$ cat src/rtl/tcp_pkg.sv
// ============================================================================
// Module      : tcp_pkg
// Description : Shared types, flag constants and helpers for the TCP TX path.
// Revision    : 1.0 - initial release
// ============================================================================
`default_nettype none

package tcp_pkg;

    typedef enum logic [2:0] {
        TX_MSG_SEND_SYN  = 3'd0,
        TX_MSG_SEND_ACK  = 3'd1,
        TX_MSG_SEND_DATA = 3'd2,
        TX_MSG_SEND_FIN  = 3'd3,
        TX_MSG_SEND_RST  = 3'd4
    } tx_msg_t;

    typedef enum logic [1:0] {
        TX_IDLE = 2'd0,
        TX_HDR  = 2'd1,
        TX_DONE = 2'd2
    } tx_state_t;

    localparam logic [7:0] TCP_FLAG_FIN = 8'h01;
    localparam logic [7:0] TCP_FLAG_SYN = 8'h02;
    localparam logic [7:0] TCP_FLAG_RST = 8'h04;
    localparam logic [7:0] TCP_FLAG_PSH = 8'h08;
    localparam logic [7:0] TCP_FLAG_ACK = 8'h10;

    // Unknown encodings collapse to a plain ACK so downstream logic sees only legal types.
    function automatic tx_msg_t tx_msg_norm(input tx_msg_t m);
        tx_msg_t r;
        case (m)
            TX_MSG_SEND_SYN, TX_MSG_SEND_ACK, TX_MSG_SEND_DATA,
            TX_MSG_SEND_FIN, TX_MSG_SEND_RST: r = m;
            default:                          r = TX_MSG_SEND_ACK;
        endcase
        return r;
    endfunction

    function automatic logic [7:0] tx_msg_flags(input tx_msg_t m);
        logic [7:0] f;
        case (m)
            TX_MSG_SEND_SYN:  f = TCP_FLAG_SYN;
            TX_MSG_SEND_DATA: f = TCP_FLAG_PSH | TCP_FLAG_ACK;
            TX_MSG_SEND_FIN:  f = TCP_FLAG_FIN | TCP_FLAG_ACK;
            TX_MSG_SEND_RST:  f = TCP_FLAG_RST;
            default:          f = TCP_FLAG_ACK;
        endcase
        return f;
    endfunction

endpackage

`default_nettype wire

$ cat src/rtl/tcp_iss_lfsr.sv
// ============================================================================
// Module      : tcp_iss_lfsr
// Description : Free-running 32-bit Galois LFSR used as the ISS source.
//               Only compiled when TCP_TX_ISS_LFSR_EN is defined.
// Revision    : 1.0 - initial release
// ============================================================================
`default_nettype none

`ifdef TCP_TX_ISS_LFSR_EN
module tcp_iss_lfsr #(
    parameter logic [31:0] SEED = 32'hACE1_2345,
    parameter logic [31:0] POLY = 32'h8020_0003
) (
    input  logic        i_clk,
    input  logic        i_rst,
    output logic [31:0] o_value
);

    logic [31:0] lfsr_q;
    logic [31:0] lfsr_d;

    always_comb begin
        lfsr_d = {1'b0, lfsr_q[31:1]} ^ (lfsr_q[0] ? POLY : 32'h0);
    end

    always_ff @(posedge i_clk) begin
        if (i_rst) begin
            lfsr_q <= SEED;
        end else begin
            lfsr_q <= lfsr_d;
        end
    end

    assign o_value = lfsr_q;

endmodule
`endif

`default_nettype wire

$ cat src/rtl/tcp_tx_ctrl.sv
// ============================================================================
// Module      : tcp_tx_ctrl
// Description : TCP transmit control: latches a request, presents the header
//               field set, and owns SND.NXT. Define TCP_TX_ISS_LFSR_EN to take
//               the ISS from an LFSR instead of the ISS parameter.
// Revision    : 1.0 - initial release
// ============================================================================
`default_nettype none

module tcp_tx_ctrl
    import tcp_pkg::*;
#(
    parameter logic [31:0] ISS       = 32'h0000_1000,
    parameter logic [31:0] LFSR_SEED = 32'hACE1_2345
) (
    input  logic        i_clk,
    input  logic        i_rst,
    input  tx_msg_t     i_tx_msg,
    input  logic        i_tx_msg_valid,
    output logic        o_tx_msg_ack,
    input  logic [31:0] i_ack_number,
    input  logic [15:0] i_source_port,
    input  logic [15:0] i_dest_port,
    input  logic [15:0] i_window_size,
    input  logic [15:0] i_payload_len,
    output logic [31:0] o_seq_number,
    output logic [31:0] o_ack_number,
    output logic [15:0] o_source_port,
    output logic [15:0] o_dest_port,
    output logic [15:0] o_window_size,
    output logic [7:0]  o_flags,
    output logic        o_hdr_valid,
    input  logic        i_hdr_ready,
    output logic [31:0] o_snd_nxt
);

    logic [31:0] w_iss;

`ifdef TCP_TX_ISS_LFSR_EN
    localparam logic [31:0] c_ISS_RST = LFSR_SEED;

    tcp_iss_lfsr #(
        .SEED (LFSR_SEED)
    ) u_iss_lfsr (
        .i_clk   (i_clk),
        .i_rst   (i_rst),
        .o_value (w_iss)
    );

    logic w_unused_iss;
    assign w_unused_iss = ^ISS;
`else
    localparam logic [31:0] c_ISS_RST = ISS;

    assign w_iss = ISS;

    logic w_unused_seed;
    assign w_unused_seed = ^LFSR_SEED;
`endif

    tx_state_t   state_q,   state_d;
    tx_msg_t     msg_q,     msg_d;
    logic [31:0] seq_q,     seq_d;
    logic [31:0] ack_q,     ack_d;
    logic [15:0] sport_q,   sport_d;
    logic [15:0] dport_q,   dport_d;
    logic [15:0] win_q,     win_d;
    logic [15:0] len_q,     len_d;
    logic [7:0]  flags_q,   flags_d;
    logic [31:0] snd_nxt_q, snd_nxt_d;

    tx_msg_t     w_msg_in;

    assign w_msg_in = tx_msg_norm(i_tx_msg);

    always_comb begin
        state_d   = state_q;
        msg_d     = msg_q;
        seq_d     = seq_q;
        ack_d     = ack_q;
        sport_d   = sport_q;
        dport_d   = dport_q;
        win_d     = win_q;
        len_d     = len_q;
        flags_d   = flags_q;
        snd_nxt_d = snd_nxt_q;

        case (state_q)
            TX_IDLE: begin
                if (i_tx_msg_valid) begin
                    msg_d   = w_msg_in;
                    flags_d = tx_msg_flags(w_msg_in);
                    sport_d = i_source_port;
                    dport_d = i_dest_port;
                    win_d   = i_window_size;
                    len_d   = i_payload_len;
                    if (w_msg_in == TX_MSG_SEND_SYN) begin
                        seq_d = w_iss;
                        ack_d = 32'h0;
                    end else begin
                        seq_d = snd_nxt_q;
                        ack_d = i_ack_number;
                    end
                    state_d = TX_HDR;
                end
            end

            TX_HDR: begin
                if (i_hdr_ready) begin
                    // SND.NXT advances only once the header is handed off.
                    case (msg_q)
                        TX_MSG_SEND_SYN:  snd_nxt_d = seq_q + 32'd1;
                        TX_MSG_SEND_FIN:  snd_nxt_d = snd_nxt_q + 32'd1;
                        TX_MSG_SEND_DATA: snd_nxt_d = snd_nxt_q + {16'h0, len_q};
                        TX_MSG_SEND_RST:  snd_nxt_d = w_iss;
                        default:          snd_nxt_d = snd_nxt_q;
                    endcase
                    state_d = TX_DONE;
                end
            end

            TX_DONE: begin
                state_d = TX_IDLE;
            end

            default: begin
                state_d = TX_IDLE;
            end
        endcase
    end

    always_ff @(posedge i_clk) begin
        if (i_rst) begin
            state_q   <= TX_IDLE;
            msg_q     <= TX_MSG_SEND_ACK;
            seq_q     <= 32'h0;
            ack_q     <= 32'h0;
            sport_q   <= 16'h0;
            dport_q   <= 16'h0;
            win_q     <= 16'h0;
            len_q     <= 16'h0;
            flags_q   <= 8'h0;
            snd_nxt_q <= c_ISS_RST;
        end else begin
            state_q   <= state_d;
            msg_q     <= msg_d;
            seq_q     <= seq_d;
            ack_q     <= ack_d;
            sport_q   <= sport_d;
            dport_q   <= dport_d;
            win_q     <= win_d;
            len_q     <= len_d;
            flags_q   <= flags_d;
            snd_nxt_q <= snd_nxt_d;
        end
    end

    assign o_hdr_valid   = (state_q == TX_HDR);
    assign o_tx_msg_ack  = (state_q == TX_DONE);
    assign o_seq_number  = seq_q;
    assign o_ack_number  = ack_q;
    assign o_source_port = sport_q;
    assign o_dest_port   = dport_q;
    assign o_window_size = win_q;
    assign o_flags       = flags_q;
    assign o_snd_nxt     = snd_nxt_q;

endmodule

`default_nettype wire
$ cat config.mk
export PLATFORM = ihp-sg13g2
export DESIGN_NAME = tcp_tx_ctrl
export DESIGN_NICKNAME = d
export VERILOG_FILES = /design/src/rtl/tcp_pkg.sv /design/src/rtl/tcp_iss_lfsr.sv /design/src/rtl/tcp_tx_ctrl.sv
export SDC_FILE = /design/constraint.sdc
export NUM_CORES = 1
export LEC_CHECK = 0
export BUFFER_PORTS_ARGS = -buffer_cell sg13g2_buf_4
export CORE_UTILIZATION = 56
export CTS_BUF_LIST = sg13g2_buf_2 sg13g2_buf_4 sg13g2_buf_8
export DETAILED_ROUTE_END_ITERATION = 6
export MAX_ROUTING_LAYER = Metal4
export PLACE_DENSITY = 0.84
export SETUP_SLACK_MARGIN = 0.1
export SYNTH_ARGS = -nofsm -noshare
export SYNTH_HDL_FRONTEND = slang
export SYNTH_HIERARCHICAL = 1
export SYNTH_SLANG_ARGS = --single-unit
$ cat constraint.sdc
create_clock -name i_clk -period 2.85 [get_ports i_clk]
set_input_delay 0.285 -clock i_clk [delete_from_list [all_inputs] [get_ports i_clk]]
set_output_delay 0.285 -clock i_clk [all_outputs]
set_load 0.005 [all_outputs]
Yosys cells after proc, flatten, opt, wreduce, memory -nomap -nowiden
Index checks and enable logic that the tools add are counted.
W data, S select, Z words.
- eq/ne operators: 14
- div/mod/pow operators: 0
- multipliers: 0
- reduce and logical (&&, ||, !) cells: 9
- multiplexer cells: 8
- $add $sub $neg: 3
- bitwise gates (word level): 0
- shift-type cells: 0
- magnitude comparators: 0
- operators with widths (kind ; number):
    $pmux W32 S4 ; 1
    $add A32 B1 Y32 const B ; 2
    $mux W32 ; 2
    $add A32 B16 Y32 ; 1
    $pmux W5 S4 ; 1
    $eq A3 B2 Y1 const B ; 6
    $eq A3 B3 Y1 const B ; 3
    $logic_not A3 Y1 ; 3
    $reduce_or A5 Y1 ; 1
    $mux W2 ; 2
    $pmux W2 S2 ; 1
    $reduce_and A2 Y1 ; 2
    $reduce_bool A4 Y1 ; 1
    $eq A3 B1 Y1 const B ; 1
    $mux W3 ; 1
    $reduce_and A3 Y1 ; 1
    $eq A2 B1 Y1 const B ; 1
    $eq A2 B2 Y1 const B ; 1
    $logic_not A2 Y1 ; 1
    $ne A2 B1 Y1 const B ; 1
    $ne A2 B2 Y1 const B ; 1
- output and inout bits: 154
- latch bits: 0
- memories: 0
- RAM bits: 0
- logic and storage cells: 44
- bits of input ports: 103
- memory bits (read-only): 0
- register bits: 173

Logic depth before layout (Yosys ltp)
Gate-level depths: netlist (run 1).
- depth after elaboration: 5
- depth in mapped cells: 16

Worst setup path after synthesis (run 1)
No wires, ideal clock.
- path kind: register -> register
- start: reg seq_q[0] (netlist: o_seq_number[0])
- end: reg snd_nxt_q[31] (netlist: o_snd_nxt[31])
- cell stages (with the launch flop): 17
- arrival: 2.056 ns
- required time: 2.725 ns
- setup slack: 0.670 ns
- path buffers: 5
- cells stage by stage: dfrbpq_1 > buf_8 > and4_1 > buf_4 > nand4_1 > buf_4 > nor4_2 > nand4_1 > buf_4 > nor4_2 > and2_1 > buf_8 > nand4_1 > nor3_2 > xor2_1 > a21oi_1 > a21oi_2
- word-level cells in the longest chain between the ends: 2
- ends and longest elaborated chain (element ; line ; source):
    start: declaration ; tcp_tx_ctrl.sv:63 ; logic [31:0] seq_q, seq_d;
    start signal: assignment ; tcp_tx_ctrl.sv:147 ; seq_q <= seq_d;
    $add A32 B1 Y32 ; tcp_tx_ctrl.sv:112 ; TX_MSG_SEND_SYN: snd_nxt_d = seq_q + 32'd1;
    $pmux W32 S4 ; tcp_tx_ctrl.sv:111 ; case (msg_q)
    end signal: assignment ; tcp_tx_ctrl.sv:143 ; snd_nxt_q <= c_ISS_RST;
    end signal: assignment ; tcp_tx_ctrl.sv:154 ; snd_nxt_q <= snd_nxt_d;
    end: declaration ; tcp_tx_ctrl.sv:70 ; logic [31:0] snd_nxt_q, snd_nxt_d;
No other way between the ends.
A chain may end at the register's enable or synchronous reset.

Worst setup path in the final report (run 1)
Same ends and word-level chain as after synthesis.

==> impl_metrics.py, run 1 <==
metrics = {
    "worst_setup_path": {
        "critPathKind": "register to register",
        "r2r_setup_slack_ps": 350,
        "cp-start-kind": "register",
        "endpoint_kind": "register",
        "crit_fanout": 7,
        "startpoint": "o_seq_number[0]$_SDFFE_PP0P_",
        "r2r-start": "o_seq_number[0]$_SDFFE_PP0P_",
        "worstPathArrival_ps": 2690,
        "required_ps": 3030,
    },
    "final_layout": {
        "postLayoutCellArea_um2": 23150,
        "syn_to_final_growth_pct": 35.17,
        "diodes": 0,
        "drive_gt1_share_pct": 19.24,
        "fin_nets": 1723,
    },
    "floorplanning": {
        "core.rowCount": 45,
        "initial_utilization_pct": 57.78,
        "die_area_um2": 44050,
        "n_tap_cell": 0,
        "ios": 257,
        "die_x_um": 209.9,
        "coreArea_um2": 29640,
        "die_h_um": 209.9,
    },
    "drt": {
        "wl_metal4_um": 2346,
        "wl_metal3_um": 19530,
        "vias": 9501,
        "viasPerCell": 5.840,
        "drcViolationCount": 0,
        "wl_metal2_um": 20900,
        "drt-initial-drc-count": 623,
        "dr.pass1.iters": 4,
        "wl_per_cell_um": 26.29,
        "antenna_left": 0,
        "drt-total-wl_um": 42770,
    },
    "sta": {
        "finalCritPeriodShare_pct": 87.81,
        "period_minus_slack_ps": 2503,
        "max_freq_mhz": 399.6,
        "tns_ps": 0,
        "skew_ps": 8.389,
        "setup_viol": 0,
        "rsz0062_at_grt": "false",
        "final-hold-violation-count": 0,
        "drv_fanout": 1,
        "relSlewSlack_pct": 82.11,
        "worstMarginPinSlew_ps": 448.6,
        "slew_viol_final": 0,
    },
    "synthesis": {
        "yosys_most_used_dff": "dfrbpq_1",
        "postSynthAreaPerCell_um2": 14.93,
        "ys_seq_area_share_pct": 48.36,
        "ys_warn_count": 3,
        "synth_area_um2": 17120,
        "synth-seq-cells": 169,
        "syn_inst": 1147,
        "ys_types": 36,
    },
    "grt": {
        "grt_start_max_net_pins": 17,
        "grtUsageTotal_pct": 17.66,
        "overflow": 0,
        "grt_pass1_vias": 9553,
        "grt_pass1_wl_um": 66110,
        "antenna_found_initial": 0,
    },
    "worst_hold_path": {
        "min_path_type": "input pin to register",
        "hold_start": "i_window_size[11]",
    },
    "clock_tree": {
        "cts_hold_buf": 0,
        "cts_num_sinks": 169,
        "clockRootBuffer": "buf_8",
        "cts_resized": 0,
        "cts_buffer_depth": 3,
        "path_clk_slew_ps": 30,
        "clk_latency_ps": 310,
        "numCtsBuffers": 49,
        "htreeDepth": 5,
        "cts_tree": "built",
    },
    "outcome": {
        "status": "complete, but fails checks",
        "violations": "fanout limit",
    },
    "power_and_ir_drop": {
        "peakVddDrop_mv": 4.012,
        "p_per_area_nw_per_um2": 249.9,
        "p_leak_nw": 571.5,
    },
    "placement": {
        "place_area_um2": 21900,
        "port-buffer-count": 253,
        "dp.final_hpwl_um": 34090,
        "routabilityCongestion": 0.7685,
    },
    "flow_run": {
        "max_cap_viol_count": 0,
    },
}
==> state kept, by name, summed over array words and instances, names as in the netlist <==
signal         count
o_ack_number      32
o_seq_number      32
o_snd_nxt         32
len_q             16
o_dest_port       16
o_source_port     16
o_window_size     16
o_flags            5
msg_q              2
state_q            2
==> layout make-up <==
class	instances	area (um2)
Clock buffer	49	1156
Clock inverter	9	48.99
Fill cell	1283	6492
Inverter	35	190.5
Multi-Input combinational cell	827	7711
Sequential cell	169	8279
Tie cell	172	1248
Timing Repair Buffer	366	4512
==> critical path: stages, from the launching register on <==
cell and delay (ps):
dfrbpq_1 250, and4_1 240, nand4_1 210, nor4_2 250, nand4_1 330, nor4_2 240
and2_1 180, nand4_1 280, nor3_2 130, xor2_1 130, a21oi_1 80, a21oi_2 70
==> per-layer routing <==
layer | GRT usage [%] | share of wire, %
Metal5 | - | 0
Metal2 | 30.91 | 49
Metal3 | 20.69 | 46
Metal4 | 0.4990 | 5.5
==> stage by stage <==
step	worst slack [ps]	instances	hold slack, ps	util [%]	power [mW]
floorplan	669.8	1317	280.6	-	3.574
detailed placement	271.9	1566	292.7	73.90	3.826
CTS	238.9	1624	125.5	77.96	5.790
global placement	403.9	1566	287.2	73.90	3.815
global route	163.3	1627	120.6	78.10	5.950
finish	347.4	1627	147.9	78.10	5.784
==> power by group <==
| group | internal (mW) | total [mW] | switching [mW] |
|---|---|---|---|
| registers | 3.32 | 3.37 | 0.0448 |
| clock network | 1.27 | 1.97 | 0.706 |
| logic | 0.206 | 0.444 | 0.238 |
==> cells by family (layout without fill, tap and decap cells) <==
family                    after synthesis  in the layout  synth area share [%]
AOI/OAI and AO/OA                     311            311                 18.17
other                                   2            172               0.08478
buffers and inverters                 149            459                 6.539
xor gates and xnor gates               47             47                 3.985
and+or+nand+nor                       467            467                 22.66
muxes                                   2              2                0.2120
DFF                                   169            169                 48.36
==> what timing repair did <==
| action | 4_1_cts | 5_1_grt |
|---|---|---|
| endpoints found under the setup margin | 0 | 13 |
| endpoints found under the hold margin | 0 | 0 |
| setup buffers | 0 | 3 |
==> cells in the mapped netlist (2+ instances only) <==
| master | n | share of area [%] |
|---|---|---|
| nor3_1 | 30 | 1.6 |
| nand3b_1 | 4 | 0.30 |
| a22oi_1 | 93 | 5.9 |
| o21ai_1 | 71 | 3.8 |
| and3_1 | 11 | 0.82 |
| a21o_1 | 13 | 0.96 |
| dfrbpq_1 | 169 | 48 |
| nand2_1 | 181 | 7.7 |
| xor2_1 | 10 | 0.85 |
| a21oi_1 | 120 | 6.4 |
| nor2_1 | 123 | 5.2 |
| xnor2_1 | 37 | 3.1 |
| buf_2 | 5 | 0.26 |
| inv_1 | 35 | 1.1 |
| buf_4 | 6 | 0.51 |
| buf_1 | 100 | 4.2 |
| nor4_2 | 2 | 0.25 |
| buf_8 | 3 | 0.41 |
| nand3_1 | 31 | 1.6 |
| mux2_1 | 2 | 0.21 |
| nand4_1 | 12 | 0.76 |
| and2_1 | 20 | 1.1 |
| or2_1 | 7 | 0.37 |
| a221oi_1 | 13 | 1.1 |
| nand2b_1 | 14 | 0.74 |
| nor2_2 | 3 | 0.19 |
| and4_1 | 10 | 0.85 |
| nor4_1 | 8 | 0.51 |
| nor2b_1 | 7 | 0.37 |
==> layout by cell type, fill, tap and decap left out, types with 2 or more instances in the layout <==
| master | synthesis | layout |
|---|---|---|
| and4_1 | 10 | 10 |
| a21oi_1 | 120 | 120 |
| nand2b_1 | 14 | 14 |
| xnor2_1 | 37 | 37 |
| nor2_2 | 3 | 3 |
| dfrbpq_1 | 169 | 169 |
| a22oi_1 | 93 | 93 |
| buf_2 | 5 | 2 |
| mux2_1 | 2 | 2 |
| tielo | 1 | 3 |
| nor4_1 | 8 | 8 |
| inv_1 | 35 | 44 |
| and3_1 | 11 | 11 |
| buf_1 | 100 | 110 |
| nor2_1 | 123 | 123 |
| nor2b_1 | 7 | 7 |
| nand3_1 | 31 | 31 |
| nand2_1 | 181 | 181 |
| or2_1 | 7 | 7 |
| buf_8 | 3 | 50 |
| a221oi_1 | 13 | 13 |
| nand3b_1 | 4 | 4 |
| buf_4 | 6 | 253 |
| nor3_1 | 30 | 30 |
| tiehi | 1 | 169 |
| a21o_1 | 13 | 13 |
| xor2_1 | 10 | 10 |
| nand4_1 | 12 | 12 |
| nor4_2 | 2 | 2 |
| and2_1 | 20 | 20 |
| o21ai_1 | 71 | 71 |
==> final timing paths <==
| check | end | cells after the start |
|---|---|---|
| worst max-delay path | o_snd_nxt[31]$_SDFFE_PP0P_ | 11 |
| worst min-delay path | o_window_size[11]$_SDFFE_PP0P_ | 3 |
| worst min register to register | o_window_size[11]$_SDFFE_PP0P_ | 2 |
| worst max register to register | o_snd_nxt[31]$_SDFFE_PP0P_ | 11 |
No activity file was read; power rests on OpenSTA's default activity.
==> inputs of run 2 (changes only) <==
Settings changed: PLACE_DENSITY 0.84 to 0.94.
==> run 2 against run 1 <==
Against the previous run: the run still ends with fanout limit unresolved; clock power barely moved; design area up 0.11%; setup slack got worse by 88 ps; cell count increased by 0.25%; combinational power is 2% higher; wire length rose by 6.8%; flip-flop and latch count unchanged; hold slack improved by 0.86 ps; sequential power hardly changed; core utilization is 0.086 points higher; critical path type unchanged; largest cell class unchanged; largest power group unchanged.
==> impl_metrics.py, run 2 (synthesis gave the netlist of run 1 again) <==
metrics = {
    "outcome": {
        "status": "complete, but fails checks",
        "violations": "fanout limit",
    },
    "sta": {
        "skew_ps": 7.426,
        "layout_setup_ws_ps": 259.6,
        "rsz0062_at_grt": "false",
        "finalCritPeriodShare_pct": 90.89,
        "setup_viol": 0,
        "tns_ps": 0,
        "max_freq_mhz": 386.0,
        "slew_viol_final": 0,
        "final-hold-violation-count": 0,
        "relSlewSlack_pct": 84.46,
        "worstMarginPinSlew_ps": 389.7,
        "period_minus_slack_ps": 2590,
        "drv_fanout": 1,
    },
    "grt": {
        "antenna_found_initial": 0,
        "grt_pass1_vias": 9706,
        "overflow": 0,
        "grtUsageTotal_pct": 18.64,
        "grt_pass1_wl_um": 69580,
        "grt_start_max_net_pins": 17,
    },
    "floorplanning": {
        "die_h_um": 209.9,
        "ios": 257,
        "die_x_um": 209.9,
        "coreArea_um2": 29640,
        "core.rowCount": 45,
        "n_tap_cell": 0,
        "initial_utilization_pct": 57.78,
        "die_area_um2": 44050,
    },
    "clock_tree": {
        "cts_tree": "built",
        "htreeDepth": 5,
        "clockRootBuffer": "buf_8",
        "cts_buffer_depth": 3,
        "cts_num_sinks": 169,
        "cts_hold_buf": 0,
        "path_clk_slew_ps": 30,
        "clk_latency_ps": 310,
        "numCtsBuffers": 49,
    },
    "power_and_ir_drop": {
        "peakVddDrop_mv": 4.100,
        "p_per_area_nw_per_um2": 251.1,
        "p_leak_nw": 586.4,
    },
    "placement": {
        "routabilityCongestion": 0.7641,
        "place_ws_ps": 231.8,
        "port-buffer-count": 253,
        "place_inst": 1567,
        "dp.final_hpwl_um": 35460,
    },
    "final_layout": {
        "syn_to_final_growth_pct": 35.31,
        "diodes": 0,
        "final_cell_mix": "buf_4, nand2_1, dfrbpq_1, tiehi, nor2_1",
        "fin_util_pct": 78.18,
        "fin_nets": 1727,
        "drive_gt1_share_pct": 19.50,
        "final_common_cell": "buf_4",
        "fill_cells": 1206,
        "final_cells": 1631,
    },
    "drt": {
        "drt-initial-drc-count": 886,
        "viasPerCell": 6.109,
        "dr.pass1.iters": 5,
        "vias": 9964,
        "antenna_left": 0,
        "drt-total-wl_um": 45700,
        "drcViolationCount": 0,
        "wl_per_cell_um": 28.02,
    },
    "flow_run": {
        "max_cap_viol_count": 0,
    },
    "worst_setup_path": {
        "critPathKind": "register to register",
        "endpoint_kind": "register",
        "cp-start-kind": "register",
        "crit_fanout": 8,
        "required_ps": 3030,
        "worstPathArrival_ps": 2770,
    },
    "worst_hold_path": {
        "min_path_type": "input pin to register",
    },
}
-- run 2: changes by cell type in the layout (fill, tap and decap cells not counted), sizes merged --
| cell | before | now |
|---|---|---|
| buf | 415 | 419 |
-- run 2: cell type report --
cell class	count	area, um2	area share (%)
Timing Repair Buffer	370	4534	19.57
Multi-Input combinational cell	827	7715	33.29
Clock inverter	9	48.99	0.2114
Tie cell	172	1248	5.387
Sequential cell	169	8279	35.73
Clock buffer	49	1156	4.988
Inverter	35	190.5	0.8222
-- run 2: timing repair --
action	in CTS	in global routing
endpoints found under the setup margin	0	16
hold endpoints to repair	0	0
setup buffers	0	6
gates resized for setup	0	1
-- run 2: worst paths after layout --
kind	from	end	slack (ps)	cells after the start
setup / recovery	msg_q[1]$_SDFFE_PP0P_	o_snd_nxt[20]$_SDFFE_PP0P_	260	15
hold / removal	i_source_port[14]	o_source_port[14]$_SDFFE_PP0P_	150	3
setup reg to reg	msg_q[1]$_SDFFE_PP0P_	o_snd_nxt[20]$_SDFFE_PP0P_	260	15
hold reg to reg	o_source_port[15]$_SDFFE_PP0P_	o_source_port[15]$_SDFFE_PP0P_	300	2
-- run 2: per-layer routing --
metal   wire [um]  vias to the layer above  global-route usage (%)
Metal4       3813                        0                  0.8682
Metal2      23070                     4523                   35.67
Metal1          -                     4861                       -
Metal3      18810                      580                   19.22
Metal5          0                        -                       -
-- run 2: worst max-delay path, stage by stage, from the launching register on --
cell and delay [ps]:
dfrbpq_1 220, nor2b_2 210, buf_1 180, nand2_1 90, buf_1 140, o21ai_1 140
a21o_1 190, o21ai_1 120, a221oi_1 320, o21ai_1 180, buf_1 110, buf_1 90
and3_1 100, o21ai_1 160, a22oi_1 110, nor2_1 90
-- run 2: power breakdown --
group	total [mW]	internal, mW	switching (mW)
Combinational	0.452	0.208	0.244
Clock	2.00	1.27	0.729
Sequential	3.37	3.32	0.0469
Total	5.82	4.80	1.02
-- run 2: per-stage QoR --
step | hold slack [ps] | power, mW | area [um2]
floorplan | 280.6 | 3.574 | 18360
CTS | 127.2 | 5.807 | 23120
finish | 148.8 | 5.817 | 23170
global route | 116.9 | 5.971 | 23170
global placement | 285.6 | 3.811 | 21920
detailed placement | 292.7 | 3.829 | 21920
==> inputs of run 3 (changes only) <==
Settings changed: CORE_UTILIZATION 56 to 57, PLACE_DENSITY 0.94 to 0.95.
Clock period 2.85 ns to 3.3 ns, I/O delays scaled along.
==> run 3 against run 2 <==
Against the previous run: sequential share of layout area is 0.15 points higher; sequential power down 14%; first-iteration DRC count down 26%; combinational power decreased by 14%; cell count decreased by 0.67%; largest power group unchanged; design area shrank 0.41%; critical endpoint is now o_snd_nxt[30]$_SDFFE_PP0P_; clock skew grew 2.7 ps; the flow still finishes with violations (fanout limit); flip-flop and latch count is the same; clock power fell by 15%; global-route usage up 0.62 points; critical path depth fell by 3; power is 14% lower.
==> impl_metrics.py, run 3 (synthesis gave the netlist of run 1 again) <==
metrics = {
    "power_and_ir_drop": {
        "peakVddDrop_mv": 5.775,
        "p_clk_share_pct": 34.2,
        "combPwrFrac_pct": 7.8,
        "p_seq_share_pct": 58.0,
        "switchingPower_uw": 872.7,
        "p_sw_share_pct": 17.41,
        "p_leak_nw": 578.6,
        "p_int_mw": 4.140,
        "p_per_area_nw_per_um2": 217.3,
    },
    "grt": {
        "gr-max-usage-layer": "Metal2",
        "grt_start_max_net_pins": 17,
        "gr-usage-metal4_pct": 1.506,
        "grtUsageTotal_pct": 19.26,
        "overflow": 0,
        "grt_pass1_wl_um": 69670,
        "antenna_found_initial": 0,
        "grtUsagemetal3_pct": 20.74,
        "grt_pass1_vias": 9926,
        "metal2_usage_pct": 35.11,
    },
    "final_layout": {
        "syn_to_final_growth_pct": 34.76,
        "fin_util_pct": 78.51,
        "diodes": 0,
        "final_common_cell": "buf_4",
        "drive_gt1_share_pct": 19.20,
        "final_cells": 1620,
        "fin_nets": 1716,
        "fill_cells": 1161,
        "final_cell_mix": "buf_4, nand2_1, dfrbpq_1, tiehi, nor2_1",
    },
    "worst_setup_path": {
        "critPathKind": "register to register",
        "cp-start-kind": "register",
        "required_ps": 3480,
        "endpoint_kind": "register",
        "worstPathArrival_ps": 2970,
        "crit_fanout": 8,
    },
    "clock_tree": {
        "numCtsBuffers": 49,
        "htreeDepth": 5,
        "path_clk_slew_ps": 30,
        "clk_latency_ps": 310,
        "cts_hold_buf": 0,
        "clockRootBuffer": "buf_8",
        "cts_tree": "built",
        "cts_buffer_depth": 3,
        "postCtsSetupBuffers": 0,
        "cts_num_sinks": 169,
        "cts_resized": 0,
    },
    "sta": {
        "layout_setup_ws_ps": 515.1,
        "period_minus_slack_ps": 2785,
        "max_freq_mhz": 359.1,
        "finalCritPeriodShare_pct": 84.39,
        "worstMarginPinSlew_ps": 484.4,
        "skew_ps": 10.13,
        "final-hold-violation-count": 0,
        "rsz0062_at_grt": "false",
        "slew_viol_final": 0,
        "drv_fanout": 1,
        "whs_ps": 193.3,
        "relSlewSlack_pct": 80.68,
        "setup_viol": 0,
        "tns_ps": 0,
    },
    "drt": {
        "viasPerCell": 6.188,
        "wl_metal3_um": 19140,
        "wl_metal2_um": 22220,
        "drt-total-wl_um": 45370,
        "antenna_left": 0,
        "drt-initial-drc-count": 659,
        "dr.pass1.iters": 5,
        "wl_per_cell_um": 28.01,
        "vias": 10030,
        "drcViolationCount": 0,
        "wl_metal4_um": 4004,
    },
    "floorplanning": {
        "die_x_um": 208.3,
        "n_tap_cell": 0,
        "die_area_um2": 43400,
        "initial_utilization_pct": 58.26,
        "ios": 257,
        "coreArea_um2": 29390,
        "die_h_um": 208.3,
        "core.rowCount": 45,
    },
    "placement": {
        "place_ws_ps": 648.2,
        "dp.final_hpwl_um": 34850,
        "routabilityCongestion": 0.7741,
        "place_inst": 1562,
        "port-buffer-count": 253,
    },
    "worst_hold_path": {
        "min_path_type": "input pin to register",
    },
    "flow_run": {
        "max_cap_viol_count": 0,
    },
    "outcome": {
        "violations": "fanout limit",
        "status": "complete, but fails checks",
    },
}
-- run 3: cell types whose count changed in the layout (fill, tap and decap cells not counted) --
cell / change
buf_2: -6
buf_1: -5
nor2b_1: +1
nor2b_2: -1
-- run 3: layout make-up --
type                    count  area (um2)  share of cell area (%)
clock buffers              49        1156                   5.008
clock inverters             9       48.99                  0.2123
inverters                  35       190.5                  0.8255
multi-input cells         827        7711                   33.41
flip-flops and latches    169        8279                   35.88
tie cells                 172        1248                   5.409
repair buffers            359        4443                   19.25
-- run 3: stage by stage --
| stage | cell area, um2 | total power, mW |
|---|---|---|
| floorplan | 18360 | 3.086 |
| global placement | 21870 | 3.290 |
| detailed placement | 21870 | 3.305 |
| CTS | 23080 | 5.010 |
| global route | 23080 | 5.147 |
| finish | 23080 | 5.014 |
-- run 3: path summary, 6_finish.rpt --
path / startpoint / end / slack (ps) / cells after the start
max: msg_q[1]$_SDFFE_PP0P_ / o_snd_nxt[30]$_SDFFE_PP0P_ / 520 / 12
min: i_dest_port[13] / o_dest_port[13]$_SDFFE_PP0P_ / 190 / 3
max reg2reg: msg_q[1]$_SDFFE_PP0P_ / o_snd_nxt[30]$_SDFFE_PP0P_ / 520 / 12
min reg2reg: o_source_port[10]$_SDFFE_PP0P_ / o_source_port[10]$_SDFFE_PP0P_ / 300 / 2
-- run 3: worst max-delay path, cell delays in order, from the launching register on --
cell and delay (ps):
dfrbpq_1 220, nor2b_1 290, nand2_1 280, a21oi_1 140
o21ai_1 200, nor4_1 300, a221oi_1 150, o21ai_1 440
buf_1 200, and4_1 170, o21ai_1 60, a221oi_1 150
nor2_1 50
-- run 3: power by group through the flow --
stage | clock [mW] | combinational (mW) | sequential, mW
detailed placement | 0 | 0.375 | 2.93
CTS | 1.72 | 0.382 | 2.91
floorplan | 0 | 0.172 | 2.91
global route | 1.81 | 0.425 | 2.91
global placement | 0 | 0.362 | 2.93
finish | 1.71 | 0.390 | 2.91
-- run 3: per-layer routing --
layer | part of all wire [%] | up-vias
Metal5 | 0 | -
Metal3 | 42 | 596
Metal2 | 49 | 4583
Metal4 | 8.8 | 0
Metal1 | - | 4846
